### src/rtl/seg_scan_ctrl_pkg.sv
// -----------------------------------------------------------------------------
// seg_pkg
// Shared types, constants and the hex-to-segment decode function used by the
// four-digit seven-segment scan controller.
//   SEG_BLANK   : all segments dark (active-low)
//   ANODE_OFF   : all digits deselected (active-low)
//   NUM_DIGITS  : digits scanned per frame
//   digit_idx_t : digit index
//   seg_t       : {g,f,e,d,c,b,a}, active-low
//   disp_t      : registered anode/segment pair
// -----------------------------------------------------------------------------
package seg_pkg;

  localparam logic [6:0] SEG_BLANK  = 7'h7F;
  localparam logic [3:0] ANODE_OFF  = 4'hF;
  localparam int         NUM_DIGITS = 4;

  typedef logic [1:0] digit_idx_t;
  typedef logic [6:0] seg_t;

  // Anode and segment lines always change on the same edge, so they are kept
  // together in one register.
  typedef struct packed {
    logic [3:0] anode;
    seg_t       segment;
  } disp_t;

  // Active-low glyphs for 0-9, A, b, C, d, E, F.
  function automatic seg_t hex_to_seg(input logic [3:0] nib);
    seg_t s;
    case (nib)
      4'h0:    s = 7'h40;
      4'h1:    s = 7'h79;
      4'h2:    s = 7'h24;
      4'h3:    s = 7'h30;
      4'h4:    s = 7'h19;
      4'h5:    s = 7'h12;
      4'h6:    s = 7'h02;
      4'h7:    s = 7'h78;
      4'h8:    s = 7'h00;
      4'h9:    s = 7'h10;
      4'hA:    s = 7'h08;
      4'hB:    s = 7'h03;
      4'hC:    s = 7'h46;
      4'hD:    s = 7'h21;
      4'hE:    s = 7'h06;
      default: s = 7'h0E;
    endcase
    return s;
  endfunction

endpackage

### src/rtl/seg_scan_ctrl_if.sv
// -----------------------------------------------------------------------------
// seg_scan_ctrl_if
// Display-word write channel (valid/ready).
//   wr_valid : master offers wr_data
//   wr_data  : four hex nibbles, [3:0] = digit 0
//   wr_ready : slave shadow buffer is free
// -----------------------------------------------------------------------------
interface seg_scan_ctrl_if;

  logic        wr_valid;
  logic [15:0] wr_data;
  logic        wr_ready;

  modport master (
    output wr_valid,
    output wr_data,
    input  wr_ready
  );

  modport slave (
    input  wr_valid,
    input  wr_data,
    output wr_ready
  );

endinterface

### src/rtl/seg_scan_ctrl_decoder.sv
// -----------------------------------------------------------------------------
// seg_decoder
// Combinational hex nibble to active-low seven-segment pattern.
//   nibble_i : hex value 0-F
//   seg_o    : {g,f,e,d,c,b,a}, active-low
// -----------------------------------------------------------------------------
module seg_decoder
  import seg_pkg::*;
(
  input  logic [3:0] nibble_i,
  output seg_t       seg_o
);

  assign seg_o = hex_to_seg(nibble_i);

endmodule

### src/rtl/seg_scan_ctrl.sv
// -----------------------------------------------------------------------------
// seg_scan_ctrl
// Time-multiplexed scan sequencer for a 4-digit seven-segment display.
// Each digit owns a slot of SLOT_TICKS refresh ticks; the first BLANK_TICKS
// ticks are dark to suppress ghosting, followed by a lit window whose length
// is the brightness sampled at slot start. Display words arrive over a
// valid/ready channel into a shadow buffer and become visible only at a frame
// boundary (end of the digit-3 slot).
//   clk        : system clock
//   rstP       : synchronous active-high reset
//   tick       : single-cycle refresh strobe
//   en         : scan enable (0 = dark, counters frozen)
//   brightness : lit ticks per slot
//   wr         : display-word write channel (slave)
//   frame_done : one-cycle pulse at end of the digit-3 slot
//   segment    : {g,f,e,d,c,b,a}, active-low
//   anode      : digit select, active-low
// -----------------------------------------------------------------------------
module seg_scan_ctrl
  import seg_pkg::*;
#(
  parameter int SLOT_TICKS  = 8,
  parameter int BLANK_TICKS = 1,
  parameter int BRIGHT_W    = 3
) (
  input  logic                clk,
  input  logic                rstP,
  input  logic                tick,
  input  logic                en,
  input  logic [BRIGHT_W-1:0] brightness,
  seg_scan_ctrl_if.slave      wr,
  output logic                frame_done,
  output seg_t                segment,
  output logic [3:0]          anode
);

  localparam int PW = (SLOT_TICKS > 1) ? $clog2(SLOT_TICKS) : 1;
  // Comparison width: wide enough for phase, brightness and BLANK+on_ticks.
  localparam int CW = ((BRIGHT_W > PW) ? BRIGHT_W : PW) + 2;

  localparam logic [PW-1:0] PHASE_LAST = PW'(SLOT_TICKS - 1);
  localparam digit_idx_t    DIGIT_LAST = digit_idx_t'(NUM_DIGITS - 1);
  localparam logic [CW-1:0] BLANK_C    = CW'(BLANK_TICKS);
  localparam logic [CW-1:0] AVAIL_C    = CW'(SLOT_TICKS - BLANK_TICKS);

  logic [PW-1:0]       phase_q, phase_d;
  digit_idx_t          digit_q, digit_d;
  logic [15:0]         active_q, active_d;
  logic [15:0]         shadow_q, shadow_d;
  logic                pending_q, pending_d;
  logic [BRIGHT_W-1:0] bright_q, bright_d;
  disp_t               disp_q, disp_d;
  logic                frame_done_q, frame_done_d;

  logic                adv;
  logic                slot_wrap;
  logic                frame_end;
  logic                wr_fire;

  logic [CW-1:0]       phase_ext;
  logic [CW-1:0]       bright_ext;
  logic [CW-1:0]       on_ticks;
  logic                lit;

  logic [3:0]          nib_w [NUM_DIGITS];
  logic [3:0]          sel_nib;
  seg_t                dec_seg;

  // The shadow buffer is free whenever nothing is waiting for a frame boundary.
  assign wr.wr_ready = ~pending_q;

  // ---------------------------------------------------------------------------
  // Scan counters and word buffering
  // ---------------------------------------------------------------------------
  always_comb begin
    adv          = tick & en;
    slot_wrap    = adv & (phase_q == PHASE_LAST);
    frame_end    = slot_wrap & (digit_q == DIGIT_LAST);
    wr_fire      = wr.wr_valid & ~pending_q;

    phase_d      = phase_q;
    digit_d      = digit_q;
    bright_d     = bright_q;
    active_d     = active_q;
    shadow_d     = shadow_q;
    pending_d    = pending_q;
    frame_done_d = frame_end;

    if (adv) begin
      if (slot_wrap) begin
        phase_d  = '0;
        digit_d  = digit_q + digit_idx_t'(1);
        // Brightness is latched once per slot so a change never alters the
        // lit window of the slot already in progress.
        bright_d = brightness;
      end else begin
        phase_d  = phase_q + PW'(1);
      end
    end

    // A write can never coincide with the transfer: the channel is not ready
    // while a word is pending, so the two branches are mutually exclusive.
    if (frame_end && pending_q) begin
      active_d  = shadow_q;
      pending_d = 1'b0;
    end else if (wr_fire) begin
      shadow_d  = wr.wr_data;
      pending_d = 1'b1;
    end
  end

  // ---------------------------------------------------------------------------
  // Output pattern, computed from next-state so outputs track the tick that
  // caused them with a single register of latency.
  // ---------------------------------------------------------------------------
  for (genvar gi = 0; gi < NUM_DIGITS; gi++) begin : g_nib
    assign nib_w[gi] = active_d[4*gi +: 4];
  end

  assign sel_nib = nib_w[digit_d];

  seg_decoder u_dec (
    .nibble_i (sel_nib),
    .seg_o    (dec_seg)
  );

  always_comb begin
    phase_ext  = CW'(phase_d);
    bright_ext = CW'(bright_d);
    // The lit window cannot extend past the end of the slot.
    on_ticks   = (bright_ext < AVAIL_C) ? bright_ext : AVAIL_C;
    lit        = en & (phase_ext >= BLANK_C) & (phase_ext < (BLANK_C + on_ticks));

    disp_d.anode   = ANODE_OFF;
    disp_d.segment = SEG_BLANK;
    if (lit) begin
      // One-hot low: at most one digit is ever driven.
      disp_d.anode   = ~(4'b0001 << digit_d);
      disp_d.segment = dec_seg;
    end
  end

  // ---------------------------------------------------------------------------
  // State registers
  // ---------------------------------------------------------------------------
  always_ff @(posedge clk) begin
    if (rstP) begin
      phase_q        <= '0;
      digit_q        <= '0;
      active_q       <= 16'h0000;
      shadow_q       <= 16'h0000;
      pending_q      <= 1'b0;
      bright_q       <= '0;
      disp_q.anode   <= ANODE_OFF;
      disp_q.segment <= SEG_BLANK;
      frame_done_q   <= 1'b0;
    end else begin
      phase_q        <= phase_d;
      digit_q        <= digit_d;
      active_q       <= active_d;
      shadow_q       <= shadow_d;
      pending_q      <= pending_d;
      bright_q       <= bright_d;
      disp_q         <= disp_d;
      frame_done_q   <= frame_done_d;
    end
  end

  assign anode      = disp_q.anode;
  assign segment    = disp_q.segment;
  assign frame_done = frame_done_q;

endmodule

### src/flat_wrapper.sv
// flat-port wrapper written by rule: the top's interface ports become plain ports
module seg_scan_ctrl_flat import seg_pkg::*;
#(
  parameter int SLOT_TICKS  = 8,
  parameter int BLANK_TICKS = 1,
  parameter int BRIGHT_W    = 3
)
  (clk, rstP, tick, en, brightness, frame_done, segment, anode, wr_wr_valid, wr_wr_data, wr_wr_ready);
  seg_scan_ctrl_if wr_i ();
  input  logic clk;
  input  logic rstP;
  input  logic tick;
  input  logic en;
  input  logic [BRIGHT_W-1:0] brightness;
  output logic frame_done;
  output seg_t segment;
  output logic [3:0] anode;
  input wire logic [$bits(wr_i.wr_valid)-1:0] wr_wr_valid;
  input wire logic [$bits(wr_i.wr_data)-1:0] wr_wr_data;
  output wire logic [$bits(wr_i.wr_ready)-1:0] wr_wr_ready;
  assign wr_i.wr_valid = wr_wr_valid;
  assign wr_i.wr_data = wr_wr_data;
  assign wr_wr_ready = wr_i.wr_ready;
  seg_scan_ctrl #(.SLOT_TICKS(SLOT_TICKS), .BLANK_TICKS(BLANK_TICKS), .BRIGHT_W(BRIGHT_W)) u_core (.clk(clk), .rstP(rstP), .tick(tick), .en(en), .brightness(brightness), .wr(wr_i), .frame_done(frame_done), .segment(segment), .anode(anode));
endmodule
### config.mk
export PLATFORM = asap7
export DESIGN_NAME = seg_scan_ctrl_flat
export DESIGN_NICKNAME = d
export VERILOG_FILES = /design/src/rtl/seg_scan_ctrl_pkg.sv /design/src/rtl/seg_scan_ctrl_if.sv /design/src/rtl/seg_scan_ctrl_decoder.sv /design/src/rtl/seg_scan_ctrl.sv /design/src/flat_wrapper.sv
export SDC_FILE = /design/constraint.sdc
export NUM_CORES = 1
export LEC_CHECK = 0
export ABC_AREA = 0
export BUFFER_PORTS_ARGS = -buffer_cell BUFx2_ASAP7_75t_R
export CORE_UTILIZATION = 40
export CORNER = BC
export CTS_BUF_LIST = BUFx4_ASAP7_75t_R
export DETAILED_ROUTE_END_ITERATION = 10
export PLACE_DENSITY = 0.73
export SETUP_SLACK_MARGIN = 2.0
export SYNTH_ARGS = -nofsm -noshare
export SYNTH_HDL_FRONTEND = slang
export SYNTH_SLANG_ARGS = --single-unit
### constraint.sdc
# times in ps, capacitances in fF
create_clock -name clk -period 435 [get_ports clk]
set_clock_uncertainty 15 [all_clocks]
set_input_delay 87 -clock clk [delete_from_list [all_inputs] [get_ports clk]]
set_output_delay 87 -clock clk [all_outputs]
set_load 10 [all_outputs]
==> results.tsv, run 1 <==
stage	metric	value	unit
status	status	finished, final reports clean	
critical_path	worst r2r src	u_core.phase_q[0]$_SDFF_PP0_	
synth	Syn Nets	302	
min_path	worst hold stages	2	
sta	post-route setup TNS	0	ps
sta	Final WS setup	142	ps
route	Total Routed Length	548	um
critical_path	Crit. End Element	flop	
min_path	Hold Startpoint	u_core.bright_q[0]$_SDFF_PP0_	
synth	distinct cell type count after synthesis	29	
synth	post-synthesis sequential area ratio	42.6	%
critical_path	critical path peak fanout	9	
synth	top-area cell type share of the netlist area	42.6	%
critical_path	startpoint type of the worst setup path	flop	
synth	synthesized instance count	278	
clock_network	hold_buf cts	0	
flow_run	Max Cap Viol	0	
min_path	hold crit path type	flop to flop	
synth	Mean Syn Cell Area	0.131	um2
sta	Finish-stage setup viols	0	
floorplanning	Die Wd	11.5	um
power	total chip power	0.000329	W
final_layout	fin util	46.2	%
critical_path	CP Data Arrival Time	320	ps
final_layout	design area	40.1	um2
power	power per standard cell area	8190	nW/um2
route	drt pass-1 iters	4	
floorplanning	starting density of the core	41.8	%
global_route	largest net degree at the start of global routing	40	
floorplanning	FP Rows	34	
synth	number of synthesized register bits	53	
min_path	hold endpoint	u_core.bright_q[0]$_SDFF_PP0_	
synth	top cells by area, synth	DFFHQNx1 43%, OA211x2 12%, NAND2x1 9.6%, INVx1 4.8%, AO221x1 3.6%	
final_layout	FILL cells	437	
clock_network	post-CTS resize count	0	
final_layout	Final nets	328	
clock_network	Clock transition at path regs	21	ps
route	drt wl/cell	1.47	um
critical_path	worst reg2reg endpoint	u_core.segment[3]$_SDFF_PP1_	
clock_network	total CTS buffers	5	
clock_network	CTS tree	done	
floorplanning	I/O pin cnt	37	
placement	Setup WS pre-CTS	101	ps
power	P_leak	25.0	nW
global_route	first-pass GRT wire length	941	um
sta	minimum clock period	293	ps
route	drt first-iter violations	117	
floorplanning	die height	11.5	um
placement	dpl hpwl	408	um
placement	PortBufs	36	
critical_path	CP Class	flop to flop	
placement	routability cong.	0.543	
final_layout	share of post-route cells with drive strength above 1	36.4	%
global_route	GR Util All Layers	5.24	%
sta	max-slew violations	0	
power	peak supply drop	2.12	mV
final_layout	synthesis-to-finish area growth	10.5	%
sta	Least-Margin Pin Slew	193	ps
synth	commonest cells in the synthesized netlist	53 x DFFHQNx1, 40 x INVx1, 40 x NAND2x1, 37 x OA211x2	
critical_path	internal reg-to-reg setup slack	142	ps
clock_network	Clock Latency Late Sink	44	ps
placement	Area after DPL	39.4	um2
route	DRT antenna net count	0	
clock_network	CTS Sinks	53	
sta	RSZ-0062 raised after global routing	false	
sta	endpoints failing hold	0	
route	Residual DRC	0	
critical_path	reg2reg path depth	7	
sta	fmax	3420	MHz
clock_network	buffer depth of the longest clock path	2	
global_route	gr ovfl total	0	
synth	dominant cell type by area after synthesis	DFFHQNx1	
clock_network	Post-CTS Setup Bufs	0	
floorplanning	core area	86.8	um2
synth	asr flop ratio synth	0	%
synth	Main synth FF type	DFFHQNx1	
critical_path	CP required	462	ps
synth	most frequent cell after synthesis	DFFHQNx1	
floorplanning	DIE AREA	133	um2
final_layout	ant diodes	0	
sta	crit share post-route	67.3	%
route	total number of vias	2284	
global_route	vias in the first global route	2152	
clock_network	Root Driver	BUFx4	
synth	Syn. warnings	1	
sta	Worst slew margin	39.8	%
route	Vias/cell	6.12	
clock_network	H-tree depth	2	
synth	Synth Cell Area	36.3	um2
## per-layer routing
| layer | up-vias | part of all wire (%) | wire [um] | track usage [%] |
|---|---|---|---|---|
| M5 | 0 | 2.6 | 14 | 1.48 |
| M3 | 91 | 45 | 247 | 9.60 |
| M4 | 20 | 7.7 | 42 | 1.94 |
| M1 | 990 | - | - | - |
| M6 | 0 | 0 | 0 | 0 |
| M7 | - | 0 | 0 | 0 |
| M2 | 1183 | 44 | 243 | 12.7 |
## final cells by class
cell class	count	area (um2)	share of cell area (%)
clock buffer	6	0.612	1.53
clock inverter	2	0.117	0.291
timing repair buffer	36	2.62	6.54
tap	68	1.98	4.94
multi-input combinational	168	17.6	43.8
sequential	53	15.5	38.5
inverter	40	1.75	4.36
## cell usage in the layout, fill, tap and decap left out, types with 2 or more instances in the layout
master and instances:
XNOR2x2 3, BUFx2 36, BUFx4 6, INVx1 40
AND3x1 6, AND2x2 12, OAI21x1 5, OR2x2 8
OAI22x1 4, OA211x2 37, AO21x1 9, OR3x1 10
NAND2x1 40, AO221x1 9, DFFHQNx1 53, NOR3x1 3
AND4x1 2, OR4x1 2, INVx2 2, NOR2x1 8
OA21x2 3
## worst max-delay path by stage
stage | start | end | slack (ps)
2_1_floorplan | en | u_core.segment[3]$_SDFF_PP1_ | 150
3_3_place_gp | en | u_core.segment[3]$_SDFF_PP1_ | 104
3_5_place_dp | en | u_core.segment[3]$_SDFF_PP1_ | 101
4_1_cts | u_core.phase_q[0]$_SDFF_PP0_ | u_core.segment[3]$_SDFF_PP1_ | 144
5_1_grt | u_core.digit_q[1]$_SDFF_PP0_ | u_core.segment[0]$_SDFF_PP1_ | 134
6_report | u_core.phase_q[0]$_SDFF_PP0_ | u_core.segment[3]$_SDFF_PP1_ | 142
## critical path, cell delays in order (launching register included)
cell      delay [ps]
DFFHQNx1          56
OR3x2             39
OR4x1             52
OAI22x1           17
AO221x1           40
NOR2x1            20
AND3x1            17
OR5x1             32
## flip-flops by register name, summed over array words and instances, names as in the netlist, 2 cells and up
name / flops
u_core.active_q: 16
u_core.segment: 7
u_core.shadow_q: 16
u_core.phase_q: 3
u_core.digit_q: 2
u_core.bright_q: 3
u_core.anode: 4
## power by group
group          switching (W)  leakage [nW]  internal, W
Combinational      0.0000211          16.3    0.0000191
Sequential        0.00000577          8.25     0.000191
Clock              0.0000570         0.522    0.0000348
Total              0.0000839          25.0     0.000245
## stage by stage
| stage | hold WS, ps | instances |
|---|---|---|
| final | 29.8 | 373 |
| after global routing | 31.9 | 373 |
| after CTS | 30.1 | 373 |
| after detailed placement | 29.8 | 365 |
| after global placement | 28.4 | 365 |
| after floorplan | 27.6 | 278 |
## cells by family after synthesis
| family | synth area share (%) |
|---|---|
| adders and majority gates | 0.362 |
| AOI/OAI and AO/OA | 22.6 |
| buffers and inverters | 9.00 |
| xor gates and xnor gates | 1.33 |
| DFF | 42.6 |
| and+or+nand+nor | 24.1 |
(Power assumes the default switching activity.)
==> run 2: changes to the inputs <==
PLACE_DENSITY = 0.75   (was 0.73)
clock period = 250 ps   (was 435 ps; I/O delays follow)
==> run 2 against run 1 <==
Net effect: global-route usage grew 0.38 points; power grew 78%; flip-flop and latch count is the same; sequential share of layout area shrank 3.0 points; register-to-register slack lost 140 ps; clock power grew 82%; worst hold slack lost 28 ps; critical path depth grew 2; critical endpoint is now u_core.segment[6]$_SDFF_PP1_; highest routed layer unchanged.
==> results.tsv, run 2 (synthesis results as in run 1) <==
stage	metric	value	unit
floorplanning	FP Rows	34	
clock_network	CTS Sinks	53	
floorplanning	die height	11.5	um
route	DR top layer	M5	
final_layout	commonest non-fill, non-tap cell in the layout	DFFHQNx1	
flow_run	Max Cap Viol	0	
final_layout	Reg area	15.5	um2
sta	RSZ-0062 raised after global routing	true	
global_route	first-pass GRT wire length	1000	um
sta	worst hold slack	2.13	ps
clock_network	Root Driver	BUFx4	
route	total number of vias	2436	
clock_network	buffer depth of the longest clock path	2	
clock_network	Clock transition at path regs	22	ps
final_layout	commonest non-fill, non-tap cells in the layout	50 x DFFHQNx1, 40 x INVx1, 40 x NAND2x1	
floorplanning	Die Wd	11.5	um
final_layout	FILL cells	458	
route	drt wl/cell	1.43	um
global_route	vias in the first global route	2270	
route	Residual DRC	0	
floorplanning	I/O pin cnt	37	
critical_path	CP Class	flop to flop	
critical_path	CP max stage cell	DFFHQNx2	
final_layout	Multi-input gate area	17.7	um2
route	Vias/cell	6.00	
clock_network	Clock Latency Late Sink	45	ps
global_route	gr ovfl total	0	
final_layout	Final nets	361	
sta	minimum clock period	245	ps
floorplanning	core area	86.8	um2
final_layout	largest registers	u_core.active_q (16), u_core.shadow_q (16), u_core.segment (7)	
placement	routability cong.	0.580	
final_layout	share of post-route cells with drive strength above 1	45.0	%
route	drt pass-1 iters	4	
power	total chip power	0.000585	W
route	Total Routed Length	581	um
power	peak supply drop	3.54	mV
clock_network	H-tree depth	2	
critical_path	CP required	272	ps
final_layout	ant diodes	0	
clock_network	total CTS buffers	5	
sta	max-slew violations	0	
clock_network	CTS tree	done	
sta	endpoints failing hold	0	
placement	PortBufs	36	
route	M3 wire len	271	um
clock_network	hold_buf cts	0	
critical_path	startpoint type of the worst setup path	flop	
placement	dpl hpwl	461	um
route	drt first-iter violations	111	
sta	Least-Margin Pin Slew	58.0	ps
final_layout	synthesis-to-finish area growth	20.0	%
route	DRT antenna net count	0	
critical_path	CP Cell Sequence	BUFx6f, NOR3x1, AND4x1, OR2x2, AO221x1, BUFx6f, AND3x1, OR2x2, AO221x1	
sta	fmax	4080	MHz
global_route	GR Util All Layers	5.62	%
critical_path	Largest stage delay, worst path	48	ps
sta	crit share post-route	98.1	%
floorplanning	DIE AREA	133	um2
power	power per standard cell area	13400	nW/um2
global_route	largest net degree at the start of global routing	34	
power	P_leak	30.2	nW
min_path	hold crit path type	primary input to flop	
floorplanning	starting density of the core	41.8	%
final_layout	fin util	50.2	%
critical_path	Crit. End Element	flop	
sta	Finish-stage setup viols	0	
critical_path	CP Data Arrival Time	267	ps
sta	Worst slew margin	81.9	%
route	WL M2	235	um
status	status	finished, final reports clean	
critical_path	critical path peak fanout	9	
route	WL M4	53	um
run 2: repair_timing:
action / in CTS / in global routing
pin swaps: 0 / 1
endpoints found under the setup margin: 3 / 4
setup buffers: 0 / 1
gates resized for setup: 1 / 3
run 2: layer usage:
layer / vias to the layer above / track usage, %
M4: 23 / 2.45
M7: - / 0
M1: 1056 / -
M3: 107 / 10.6
M6: 0 / 0
M2: 1250 / 12.6
M5: 0 / 1.95
run 2: report_power, final:
group	total [W]	internal [W]	switching [W]
Clock	0.000167	0.0000630	0.000104
Sequential	0.000341	0.000332	0.00000879
Combinational	0.0000769	0.0000373	0.0000395
Total	0.000585	0.000433	0.000153
run 2: path summary, 6_finish.rpt:
path | endpoint | startpoint | cells past startpoint | slack (ps)
worst max-delay path | u_core.segment[6]$_SDFF_PP1_ | u_core.phase_q[1]$_SDFF_PP0_ | 9 | 5
worst min-delay path | u_core.frame_done$_SDFF_PP0_ | rstP | 2 | 2
worst max register to register | u_core.segment[6]$_SDFF_PP1_ | u_core.phase_q[1]$_SDFF_PP0_ | 9 | 5
worst min register to register | u_core.bright_q[0]$_SDFF_PP0_ | u_core.bright_q[0]$_SDFF_PP0_ | 2 | 30
run 2: layout make-up:
| type | count | area share, % |
|---|---|---|
| flip-flops and latches | 53 | 35.6 |
| multi-input cells | 168 | 40.7 |
| repair buffers | 69 | 13.3 |
| clock inverters | 2 | 0.402 |
| inverters | 40 | 4.02 |
| well taps | 68 | 4.55 |
| clock buffers | 6 | 1.41 |
run 2: stage by stage:
| stage | area [um2] | std cells | setup TNS (ps) | setup slack, ps |
|---|---|---|---|---|
| after floorplan | 36.5 | 278 | -16.6 | -5.82 |
| after global placement | 42.6 | 397 | -23.6 | -5.94 |
| after detailed placement | 42.6 | 397 | -32.2 | -6.72 |
| after CTS | 43.4 | 405 | 0 | 2.18 |
| after global routing | 43.6 | 406 | 0 | 0.506 |
| final | 43.6 | 406 | 0 | 4.63 |
run 2: worst max-delay path: cells and delay by family, from the launching register on:
kind	cells	cell delay, ps
simple gates	5	97
flops	1	48
compound gates	2	42
buf+inv	2	34
